### config.mk
export PLATFORM = asap7
export DESIGN_NAME = fifo_push_arb
export DESIGN_NICKNAME = d
export VERILOG_FILES = /design/src/rtl/fifo_push_arb_pkg.sv /design/src/rtl/fifo_push_arb_rr_arb_core.sv /design/src/rtl/fifo_push_arb.sv
export SDC_FILE = /design/constraint.sdc
export NUM_CORES = 1
export LEC_CHECK = 0
export ABC_AREA = 0
export BUFFER_PORTS_ARGS = -buffer_cell BUFx2_ASAP7_75t_R
export CORE_AREA = 1.2 1.2 9.5 9.7
export CORNER = WC
export DETAILED_ROUTE_END_ITERATION = 12
export DIE_AREA = 0 0 10.7 10.9
export PLACE_DENSITY = 0.84
export SYNTH_ARGS = -nofsm -noshare
export SYNTH_HDL_FRONTEND = slang
export SYNTH_SLANG_ARGS = --single-unit
### constraint.sdc
# times in ps, capacitances in fF
create_clock -name clk -period 645 [get_ports clk]
set_input_delay 64.5 -clock clk [delete_from_list [all_inputs] [get_ports clk]]
set_output_delay 64.5 -clock clk [all_outputs]
set_load 3 [all_outputs]
### src/rtl/fifo_push_arb_pkg.sv
// fifo_push_arb_pkg: default parameters and counter width for the FIFO push arbiter
package fifo_push_arb_pkg;
  localparam int NUM_REQ_DEF = 4;
  localparam int DATA_WIDTH_DEF = 8;
  localparam int DEPTH_DEF = 32;
  localparam int CNT_W = 32;
endpackage

### src/rtl/fifo_push_arb_rr_arb_core.sv
// rr_arb_core: combinational round-robin search starting at ptr, one-hot grant
module rr_arb_core #(
  parameter int N = 4
) (
  input  logic [N-1:0]         req,
  input  logic [$clog2(N)-1:0] ptr,
  input  logic                 en,
  output logic [N-1:0]         gnt
);
  localparam int PW = $clog2(N);
  logic [PW:0] sum;
  logic [PW-1:0] idx;
  logic found;
  always_comb begin
    gnt = '0;
    found = 1'b0;
    sum = '0;
    idx = '0;
    for (int i = 0; i < N; i++) begin
      sum = {1'b0, ptr} + (PW+1)'(i);
      idx = (sum >= (PW+1)'(N)) ? PW'(sum - (PW+1)'(N)) : PW'(sum);
      if (en && !found && req[idx]) begin
        gnt[idx] = 1'b1;
        found = 1'b1;
      end
    end
  end
endmodule

### src/rtl/fifo_push_arb.sv
// fifo_push_arb: round-robin arbiter sharing one FIFO write port, with occupancy tracking
// FIFO_PUSH_ARB_STATS_EN builds saturating grant/stall counters; otherwise they read 0.
module fifo_push_arb
  import fifo_push_arb_pkg::*;
#(
  parameter int NUM_REQ = NUM_REQ_DEF,
  parameter int DATA_WIDTH = DATA_WIDTH_DEF,
  parameter int DEPTH = DEPTH_DEF
) (
  input  logic                                clk,
  input  logic                                rst_n,
  input  logic [NUM_REQ-1:0]                  req,
  input  logic [NUM_REQ-1:0][DATA_WIDTH-1:0]  req_data,
  output logic [NUM_REQ-1:0]                  gnt,
  input  logic                                fifo_rden,
  output logic                                fifo_wren,
  output logic [DATA_WIDTH-1:0]               fifo_wrdata,
  output logic [$clog2(DEPTH+1)-1:0]          occupancy,
  output logic [CNT_W-1:0]                    grant_cnt,
  output logic [CNT_W-1:0]                    stall_cnt
);
  localparam int PW = $clog2(NUM_REQ);
  localparam int OW = $clog2(DEPTH+1);
  logic [PW-1:0] ptr;
  logic [PW-1:0] gnt_idx;
  logic [DATA_WIDTH-1:0] gnt_data;
  logic space;
  logic any_gnt;
  logic rd_eff;
  // a read in the same cycle frees the slot a full FIFO needs
  assign space = (occupancy < OW'(DEPTH)) || fifo_rden;
  assign any_gnt = |gnt;
  assign rd_eff = fifo_rden && (occupancy != '0);
  rr_arb_core #(.N(NUM_REQ)) u_core (
    .req(req),
    .ptr(ptr),
    .en (rst_n && space),
    .gnt(gnt)
  );
  always_comb begin
    gnt_idx = '0;
    gnt_data = '0;
    for (int i = 0; i < NUM_REQ; i++) begin
      if (gnt[i]) begin
        gnt_idx = PW'(i);
        gnt_data = req_data[i];
      end
    end
  end
  always_ff @(posedge clk or negedge rst_n) begin
    if (!rst_n) begin
      ptr <= '0;
      fifo_wren <= 1'b0;
      fifo_wrdata <= '0;
      occupancy <= '0;
    end else begin
      fifo_wren <= any_gnt;
      if (any_gnt) begin
        fifo_wrdata <= gnt_data;
        ptr <= (gnt_idx == PW'(NUM_REQ-1)) ? '0 : gnt_idx + 1'b1;
      end
      occupancy <= occupancy + OW'(any_gnt) - OW'(rd_eff);
    end
  end
`ifdef FIFO_PUSH_ARB_STATS_EN
  always_ff @(posedge clk or negedge rst_n) begin
    if (!rst_n) begin
      grant_cnt <= '0;
      stall_cnt <= '0;
    end else begin
      grant_cnt <= (any_gnt && !(&grant_cnt)) ? grant_cnt + 1'b1 : grant_cnt;
      stall_cnt <= ((|req) && !any_gnt && !(&stall_cnt)) ? stall_cnt + 1'b1 : stall_cnt;
    end
  end
`else
  assign grant_cnt = '0;
  assign stall_cnt = '0;
`endif
endmodule

==> reports/metrics.cfg, run 1 <==
[outcome]
status=finished, final reports clean

[die]
initial_core_util_pct=43.4
dieArea_um2=117
coreArea_um2=66.5
fp.dieH_um=10.9
dieWidth_um=10.7
ios=122
rows=30

[yosys]
synth_top_area_share_pct=22.3
synth_cells=245
synth_most_common_cell=BUFx2
synth_commonest_cells=71 x BUFx2, 24 x INVx1, 17 x DFFASRHQNx1
synth_top_area_cell=DFFASRHQNx1
synthTopCellsByArea=DFFASRHQNx1 22%, BUFx2 18%, OA31x2 6.8%
avgSynthCellArea_um2=0.118
synth-warning-count=1
ys_seq_elements=17
async_flop_share_pct=100
synthFlopType=DFFASRHQNx1
netlist_area_um2=28.9
yosysSeqAreaShare_pct=22.3
ys_types=37

[pwr]
swShare_pct=43.7
p_sw_mw=0.133
internal_power_mw=0.170
vdd_ir_drop_max_mv=1.87
clockPowerShare_pct=4.2
combPwrFrac_pct=77.4
p_per_area_nw_per_um2=8780
fin_total_pwr_mw=0.303
p_seq_share_pct=18.4
power_leakage_nw=304

[routing]
drc=0
vias=2337
drt_iter0_drc=31
drtPass1Iterations=2
wire_per_inst_um=1.77
detail_route.wirelength_um=694
antenna_left=0
via_per_inst=5.96

[place]
place_hpwl_um=599
place_area_um2=33.4
gp_congestion=0.556
port_buffers=57

[cells_and_area]
fin_nets=373
utilization_pct=51.9
final_area_um2=34.5
areaGrowthSynthToFinish_pct=19.6
fill_cells=379
diodes=0
drive_above_1_share_pct=46.7

[worst_setup_path]
cp_cell_sequence=BUFx3 -> OA211x2 -> AOI211x1 -> AOI22x1 -> NAND3x1 -> XNOR2x2 -> OR2x2 -> FAx1 -> INVx1 -> AND4x1 -> AO21x1 -> XNOR2x2
cpMostUsedCell=XNOR2x2
path_depth=12
rr_startpoint=ptr[0]
slowest_stage=DFFASRHQNx1
worst-path-buf-inv=2
path_class=register to register
max_stage_delay_ps=121
start_kind=register
r2r_slack_ps=4
reg2regPathDepth=12
arrival_ps=682
path_delay_family=compound AO/OA/AOI/OAI gates
worstSetupEndpointType=register
required_ps=686
rr_endpoint=occupancy[4]
critPathMaxFanout=4

[global_route]
grt_first_pass_wirelength_um=1090
grt-ovfl-total=0
grt_max_degree=18
grt_pass1_vias=2385
track_usage_pct=7.15

[timing]
setup_violations=0
drv_slew=0
fin_crit_ps=641
hold_viol=0
max_slew.worst_pin.slew_ps=99.7
rsz0062_at_grt=yes
slew_headroom_pct=68.8
fin_tns_setup_ps=0
post-route-period-util_pct=99.4
fmax_mhz=1560
skew_ps=5.11

[worst_hold_path]
hp-class=primary input to async pin

[clocking]
cts_buffers=3
cts_sinks=17
htree_levels=1
clock-root-buffer=BUFx2
cts_tree=done
clock_latency_ps=66
cts_buffer_depth=2
clk_pin_slew_ps=48

[run]
drv_cap=0

sequential cells by signal (all words and copies together), names as in the netlist:
name and flops:
ptr 2, fifo_wren 1, fifo_wrdata 8, occupancy 6
layer usage:
| metal | track usage, % | wire length, um | vias up | share of wire (%) |
|---|---|---|---|---|
| M6 | 0 | 0 | 0 | 0 |
| M2 | 12.1 | 205 | 1220 | 30 |
| M1 | - | - | 879 | - |
| M5 | 4.10 | 64 | 0 | 9.2 |
| M7 | 0 | 0 | - | 0 |
| M4 | 2.85 | 82 | 68 | 12 |
| M3 | 15.6 | 342 | 170 | 49 |
repair_timing:
| item | CTS | global route |
|---|---|---|
| pin swaps | 2 | 7 |
| endpoints found under the hold margin | 5 | 0 |
| gates resized for setup | 1 | 2 |
| hold buffers | 1 | 0 |
| setup buffers | 4 | 6 |
| setup endpoints to repair | 4 | 5 |
layout make-up:
class	count	area [um2]	area share (%)
clock buffer	4	0.292	0.845
inverter	25	1.12	3.25
multi-input combinational	124	15.4	44.5
sequential	17	6.44	18.7
tap	60	1.75	5.07
tie	81	3.54	10.3
timing repair buffer	81	6.01	17.4
placed cells by master, fill, tap and decap left out, drive strengths merged, types with 8 or more instances in the layout:
cell type  instances
AO222              8
TIELO             64
DFFASRHQN         17
AND3              15
AO21              13
OA22               9
INV               25
BUF               85
OA31               9
AND2              14
TIEHI             17
worst max path at each step:
| stage | start | slack, ps | to |
|---|---|---|---|
| 3_3_place_gp | ptr[1] | 13 | occupancy[4] |
| 5_1_grt | ptr[0] | -16 | occupancy[4] |
| 6_report | ptr[0] | 4 | occupancy[4] |
| 2_1_floorplan | ptr[0] | -15 | occupancy[4] |
| 4_1_cts | ptr[0] | 2 | occupancy[4] |
| 3_5_place_dp | ptr[1] | -1 | occupancy[4] |
power groups by stage:
stage	clock network [mW]	logic, mW	registers, mW
final	0.0128	0.234	0.0558
after floorplan	0	0.201	0.0547
after global placement	0	0.222	0.0563
after detailed placement	0	0.226	0.0567
after global routing	0.0137	0.246	0.0566
after CTS	0.0131	0.229	0.0556
per-stage QoR:
| stage | instances | hold WS (ps) | setup WS [ps] |
|---|---|---|---|
| after floorplan | 324 | 36.3 | -14.6 |
| after global placement | 377 | 69.9 | 13.1 |
| after detailed placement | 377 | 70.7 | -1.17 |
| after CTS | 386 | 11.2 | 1.51 |
| after global routing | 392 | 9.60 | -15.8 |
| final | 392 | 11.2 | 3.96 |
cell families after synthesis:
kind of cell,count (synthesis),synth area share [%]
buffers and inverters,102,24.6
other,2,0.303
xor gates and xnor gates,7,3.89
DFF,17,22.3
and+or+nand+nor,49,15.6
adders and majority gates,1,0.707
AOI/OAI and AO/OA,67,32.6
Power figures use the tool's default switching activity.
==> run 2, diff against run 1 <==
--- a/config.mk
+++ b/config.mk
@@ -7,11 +7,15 @@
 export LEC_CHECK = 0
 export ABC_AREA = 0
 export BUFFER_PORTS_ARGS = -buffer_cell BUFx2_ASAP7_75t_R
-export CORE_AREA = 1.2 1.2 9.5 9.7
+export CELL_PAD_IN_SITES_DETAIL_PLACEMENT = 2
+export CELL_PAD_IN_SITES_GLOBAL_PLACEMENT = 2
+export CORE_AREA = 1.2 1.2 12.2 12.4
 export CORNER = WC
 export DETAILED_ROUTE_END_ITERATION = 12
-export DIE_AREA = 0 0 10.7 10.9
-export PLACE_DENSITY = 0.84
+export DIE_AREA = 0 0 13.4 13.6
+export PLACE_DENSITY = 0.82
 export SYNTH_ARGS = -nofsm -noshare
 export SYNTH_HDL_FRONTEND = slang
+export SYNTH_HIERARCHICAL = 1
+export SYNTH_MINIMUM_KEEP_SIZE = 0
 export SYNTH_SLANG_ARGS = --single-unit
==> run 2 against run 1 <==
Effect of this change:
- the run now ends with setup timing unresolved
- critical path depth increased by 4
- combinational power grew 3%
- maximum frequency is 16% lower
- count of clock-buffer cells in the layout unchanged
- worst setup slack got worse by 120 ps
- sequential power shrank 1%
- die area grew 56%
- non-clock buffer count grew 19
- routed wire length grew 17%
- cell count grew 9.4%
- largest power group unchanged
- highest routed layer unchanged
==> reports/metrics.cfg, run 2 <==
[outcome]
violations=setup timing
status=finished with violations

[run]
drv_cap=0  ; unchanged

[place]
port_buffers=57  ; unchanged
gp_congestion=0.555  ; -0.20%
place_ws_ps=-112  ; -111 ps
place_hpwl_um=688  ; +15%
dpl.cell_count=417  ; +11%

[timing]
fin_crit_ps=761  ; +120 ps
rsz0062_at_grt=yes
hold_slack_ps=31.3  ; +20.1 ps
hold_viol=0  ; unchanged
drv_slew=0  ; unchanged
fin_tns_setup_ps=-456  ; -456 ps
post-route-period-util_pct=118  ; +19 points
setup_violations=9  ; +9
max_slew.worst_pin.slew_ps=126  ; +26.2 ps
fmax_mhz=1310  ; -16%
slew_headroom_pct=60.7  ; -8.2 points
finalWorstSetupSlack_ps=-116  ; -120 ps
skew_ps=3.51  ; -1.60 ps

[yosys]
synth_most_common_cell=BUFx2
synthFlopType=DFFASRHQNx1
synthTopCellsByArea=DFFASRHQNx1 24%, BUFx2 19%, AO221x1 7.0%
synth_cells=242  ; -1.2%
netlist_area_um2=27.3  ; -5.6%
ys_types=35  ; -5.4%
synth-warning-count=33  ; +32
yosysSeqAreaShare_pct=23.6  ; +1.3 points
async_flop_share_pct=100  ; unchanged
synth_top_area_share_pct=23.6  ; +1.3 points
synth_commonest_cells=71 x BUFx2, 29 x INVx1, 17 x DFFASRHQNx1
ys_seq_elements=17  ; unchanged
avgSynthCellArea_um2=0.113  ; -4.4%
synth_top_area_cell=DFFASRHQNx1

[worst_setup_path]
path_class=register to register
worstSetupEndpointType=register
required_ps=691  ; +5 ps
arrival_ps=807  ; +125 ps
crit_start=ptr[1]
start_kind=register
critPathMaxFanout=4  ; unchanged
rr_startpoint=ptr[1]

[clocking]
clock_latency_ps=73  ; +7 ps
cts_hold_buf=0  ; -1
clock-root-buffer=BUFx4
cts_buffer_depth=2  ; unchanged
cts_tree=done
clk_pin_slew_ps=30  ; -18 ps
cts_buffers=3  ; unchanged
htree_levels=1  ; unchanged
cts_sinks=17  ; unchanged

[cells_and_area]
reg_top3=fifo_wrdata (8), occupancy (6), ptr (2)
largest-register=fifo_wrdata
final_cells=429  ; +9.4%
drive_above_1_share_pct=46.1  ; -0.55 points
diodes=0  ; unchanged
largest_register_ffs=8  ; unchanged
fin_nets=390  ; +4.6%
areaGrowthSynthToFinish_pct=31.6
mostFrequentLayoutCell=BUFx2
utilization_pct=30.4  ; -21 points
final_cell_mix=85 x BUFx2, 64 x TIELOx1, 28 x INVx1

[global_route]
track_usage_pct=5.03  ; -2.1 points
grt_max_degree=18  ; unchanged
grt_first_pass_wirelength_um=1180  ; +8.2%
grt-ovfl-total=0  ; unchanged
grt_pass1_vias=2412  ; +1.1%

[die]
rows=40  ; +33%
coreArea_um2=118  ; +77%
fp.dieH_um=13.6  ; +25%
dieWidth_um=13.4  ; +25%
initial_core_util_pct=23.1  ; -20 points
dieArea_um2=182  ; +56%
ios=122  ; unchanged

[routing]
drt_iter0_drc=43  ; +39%
antenna_left=0  ; unchanged
detail_route.wirelength_um=815  ; +17%
wire_per_inst_um=1.90  ; +7.3%
drc=0  ; unchanged
vias=2347  ; +0.43%
drtPass1Iterations=3  ; +1
via_per_inst=5.47  ; -8.2%

[pwr]
power_leakage_nw=340  ; +12%
vdd_ir_drop_max_mv=3.58  ; +91%
p_per_area_nw_per_um2=8720  ; -0.60%

[worst_hold_path]
hp-class=primary input to async pin

run 2: final cells by class:
| cell class | instances | area [um2] |
|---|---|---|
| Multi-Input combinational cell | 113 | 13.6 |
| Tie cell | 81 | 3.54 |
| Clock buffer | 4 | 0.379 |
| Sequential cell | 17 | 6.44 |
| Inverter | 34 | 1.63 |
| Tap cell | 80 | 2.33 |
| Timing Repair Buffer | 100 | 7.93 |
| Fill cell | 749 | 81.9 |
run 2: report_power, final:
| part | internal, mW | total (mW) | leakage, nW | switching, mW |
|---|---|---|---|---|
| combinational | 0.125 | 0.242 | 292 | 0.117 |
| sequential | 0.0464 | 0.0552 | 41.8 | 0.00873 |
| clock | 0.00774 | 0.0154 | 5.89 | 0.00767 |
run 2: final timing paths:
check / endpoint / slack, ps / cells past startpoint
worst max-delay path: occupancy[4] / -116 / 16
worst min-delay path: occupancy[5] / 31 / 2
worst max register to register: occupancy[4] / -116 / 16
worst min register to register: fifo_wrdata[5] / 111 / 2
max in group asynchronous: ptr[1] / 580 / 2
min in group clk: fifo_wrdata[5] / 48 / 3
run 2: metrics by stage:
stage | area, um2 | power, mW
floorplan | 30.9 | 0.234
global placement | 34.5 | 0.275
detailed placement | 34.5 | 0.279
CTS | 35.9 | 0.318
global route | 35.9 | 0.327
finish | 35.9 | 0.313
run 2: timing repair:
item,in CTS,in global routing
resized for setup,12,8
pin swaps,10,7
setup endpoints to repair,11,18
setup buffers,7,3
run 2: kinds of logic after synthesis:
logic type / count (synthesis) / share of synthesized area, %
simple gates: 49 / 17.9
xor+xnor: 7 / 4.12
buf+inv: 110 / 27.2
other cells: 2 / 0.321
flops: 17 / 23.6
compound gates: 56 / 26.1
fa+ha+maj: 1 / 0.749
run 2: per-layer routing:
layer  up-vias  routed length (um)  GRT usage, %
M1         884                   -             -
M2        1226                 323          10.6
M3         177                 353          9.80
M4          60                  75          1.74
M5           0                  63          2.52
M6           0                   0             0
M7           -                   0             0
run 2: critical path, stage by stage (launching register included):
cell and delay [ps]:
DFFASRHQNx1 95, INVx1 32, BUFx6f 34, AND2x4 28, OA211x2 53, AO21x1 45, AND4x1 30, AO21x1 38
OA21x2 42, INVx1 23, AND3x4 45, XNOR2x2 58, NOR2x1 24, FAx1 49, OR4x1 63, OA21x2 30
XNOR2x2 42
==> run 3, diff against run 2 <==
--- a/config.mk
+++ b/config.mk
@@ -9,11 +9,12 @@
 export BUFFER_PORTS_ARGS = -buffer_cell BUFx2_ASAP7_75t_R
 export CELL_PAD_IN_SITES_DETAIL_PLACEMENT = 2
 export CELL_PAD_IN_SITES_GLOBAL_PLACEMENT = 2
-export CORE_AREA = 1.2 1.2 12.2 12.4
+export CORE_AREA = 1.2 1.2 9 16.9
 export CORNER = WC
 export DETAILED_ROUTE_END_ITERATION = 12
-export DIE_AREA = 0 0 13.4 13.6
+export DIE_AREA = 0 0 10.2 18.1
 export PLACE_DENSITY = 0.82
+export SETUP_SLACK_MARGIN = 5.0
 export SYNTH_ARGS = -nofsm -noshare
 export SYNTH_HDL_FRONTEND = slang
 export SYNTH_HIERARCHICAL = 1
==> run 3 against run 2 <==
Effect of this change:
- the run still ends with setup timing unresolved
- worst setup slack improved by 9.8 ps
- global-route usage increased by 0.19 points
- register-to-register slack gained 9.8 ps
- largest cell class unchanged
- routed wire length up 0.98%
- total power is 0.11% lower
- hold slack better by 0.86 ps
- sequential power shrank 2%
- count of clock-buffer cells in the layout unchanged
- clock power is 29% higher
- design area is 2.9% higher
==> reports/metrics.cfg, run 3 (synthesized netlist as in run 2, its figures left out) <==
[worst_setup_path]
r2r_slack_ps=-106  ; +10 ps
max_stage_delay_ps=103  ; +8 ps
worst-path-buf-inv=2  ; -1
critPathMaxFanout=5  ; +1
required_ps=691  ; about the same
worstSetupEndpointType=register
path_delay_family=compound AO/OA/AOI/OAI gates
arrival_ps=797  ; -10 ps
cp_cell_sequence=INVx2 -> BUFx6f -> NAND2x1 -> OA211x2 -> AO21x2 -> AND3x1 -> OA211x2 -> AO21x2 -> NOR2x2 -> AND3x4 -> XNOR2x2 -> NOR2x1 -> FAx1 -> OR4x1 -> OA21x2 -> XNOR2x2
start_kind=register
path_class=register to register
slowest_stage=DFFASRHQNx1

[timing]
rsz0062_at_grt=yes
hold_slack_ps=32.2  ; +0.861 ps
setup_violations=4  ; -5
fin_crit_ps=751  ; -9.75 ps
fmax_mhz=1330  ; +1.3%
skew_ps=5.26  ; +1.75 ps
finalWorstSetupSlack_ps=-106  ; +9.75 ps
hold_viol=0  ; unchanged
drv_slew=0  ; unchanged
post-route-period-util_pct=116  ; -1.5 points
max_slew.worst_pin.slew_ps=120  ; -5.97 ps
slew_headroom_pct=62.5  ; +1.9 points

[clocking]
cts_buffer_depth=2  ; unchanged
cts_buffers=3  ; unchanged
clock_latency_ps=74  ; +2 ps
cts_tree=done
clk_pin_slew_ps=34  ; +3 ps
htree_levels=1  ; unchanged
cts_hold_buf=0  ; unchanged
cts_sinks=17  ; unchanged
clock-root-buffer=BUFx4

[global_route]
track_usage_pct=5.22  ; +0.19 points
grtUsagem2_pct=7.78  ; -2.8 points
grt-ovfl-total=0  ; unchanged
grt_pass1_vias=2505  ; +3.9%
grt_max_degree=18  ; unchanged
grtUsagem3_pct=11.8  ; +2.0 points
grt_first_pass_wirelength_um=1200  ; +2.2%
top_usage_layer=M3
gr-usage-m4_pct=1.94  ; +0.20 points

[cells_and_area]
reg_top3=fifo_wrdata (8), occupancy (6), ptr (2)
drive_above_1_share_pct=46.4  ; +0.27 points
fill_cells=745  ; -0.53%
regArea_um2=6.44  ; unchanged
largest_register_ffs=8  ; unchanged
utilization_pct=31.1  ; +0.61 points
largest-register=fifo_wrdata
fin_nets=388  ; -0.51%
multiInputGateArea_um2=13.6  ; -0.32%
mostFrequentLayoutCell=BUFx2
final_cell_mix=81 x BUFx2, 64 x TIELOx1, 26 x INVx1
diodes=0  ; unchanged
areaGrowthSynthToFinish_pct=35.4

[routing]
drtPass1Iterations=4  ; +1
wire_per_inst_um=1.79  ; -6.0%
drt-m2-wl_um=234  ; -28%
drc=0  ; unchanged
antenna_left=0  ; unchanged
detail_route.wirelength_um=823  ; +0.98%
wl_m4_um=91  ; +21%
drt_iter0_drc=51  ; +19%
vias=2297  ; -2.1%
dr_wl_m3_um=408  ; +16%
via_per_inst=4.98  ; -8.9%

[place]
place_hpwl_um=738  ; +7.3%
gp_congestion=0.557  ; +0.47%
port_buffers=57  ; unchanged

[pwr]
power_leakage_nw=344  ; +1.2%
p_per_area_nw_per_um2=8470  ; -2.9%
vdd_ir_drop_max_mv=1.44  ; -60%

[outcome]
status=finished with violations
violations=setup timing

[die]
coreArea_um2=119  ; +0.88%
ios=122  ; unchanged
dieArea_um2=185  ; +1.3%
rows=57  ; +43%
initial_core_util_pct=22.9  ; -0.20 points
fp.dieH_um=18.1  ; +33%
dieWidth_um=10.2  ; -24%

[worst_hold_path]
hp-class=primary input to async pin

[run]
drv_cap=0  ; unchanged

==> run 3: worst paths after layout <==
check | start | to | cells after the start
worst max register to register | ptr[0] | occupancy[4] | 16
max in group asynchronous | rst_n | fifo_wren | 2
worst min register to register | fifo_wrdata[4] | fifo_wrdata[4] | 2
worst max-delay path | ptr[0] | occupancy[4] | 16
worst min-delay path | rst_n | ptr[0] | 2
min in group clk | req_data[27] | fifo_wrdata[3] | 3
==> run 3: report_power, final <==
part	switching (mW)	internal (mW)	total (mW)
clock network	0.00813	0.0116	0.0198
logic	0.116	0.122	0.238
registers	0.00785	0.0464	0.0543
total	0.132	0.180	0.313
==> run 3: layout make-up <==
class                      count  area share (%)
timing repair buffer          98            21.3
tap                          114            9.01
clock buffer                   4            1.38
tie                           81            9.60
multi-input combinational    113            36.7
inverter                      34            4.50
sequential                    17            17.5
==> run 3: worst register-to-register path: stages (launching register included) <==
cell and delay, ps:
DFFASRHQNx1 103, INVx2 23, BUFx6f 32, NAND2x1 14, OA211x2 54, AO21x2 48, AND3x1 28, OA211x2 47
AO21x2 46, NOR2x2 18, AND3x4 48, XNOR2x2 59, NOR2x1 22, FAx1 45, OR4x1 63, OA21x2 30
XNOR2x2 44
==> run 3: per-layer routing <==
| layer | part of all wire [%] | up-vias |
|---|---|---|
| M1 | - | 880 |
| M2 | 28 | 1187 |
| M3 | 50 | 163 |
| M4 | 11 | 67 |
| M5 | 11 | 0 |
| M6 | 0 | 0 |
| M7 | 0 | - |
==> run 3: metrics by stage <==
stage               TNS [ps]  std cells  cell area [um2]  total power [mW]  setup WS, ps
finish                  -246        461             36.9             0.313          -106
global route            -369        461             36.9             0.327          -130
CTS                     -269        460             36.7             0.311          -116
detailed placement      -329        452             35.5             0.280          -113
global placement        -271        452             35.5             0.277          -100
floorplan               -503        321             30.9             0.234          -160
==> run 3: repair_timing <==
item | 4_1_cts | 5_1_grt
pin swaps | 11 | 3
endpoints found under the setup margin | 11 | 16
setup buffers | 3 | 2
gates resized for setup | 12 | 11
gates cloned | 1 | 0
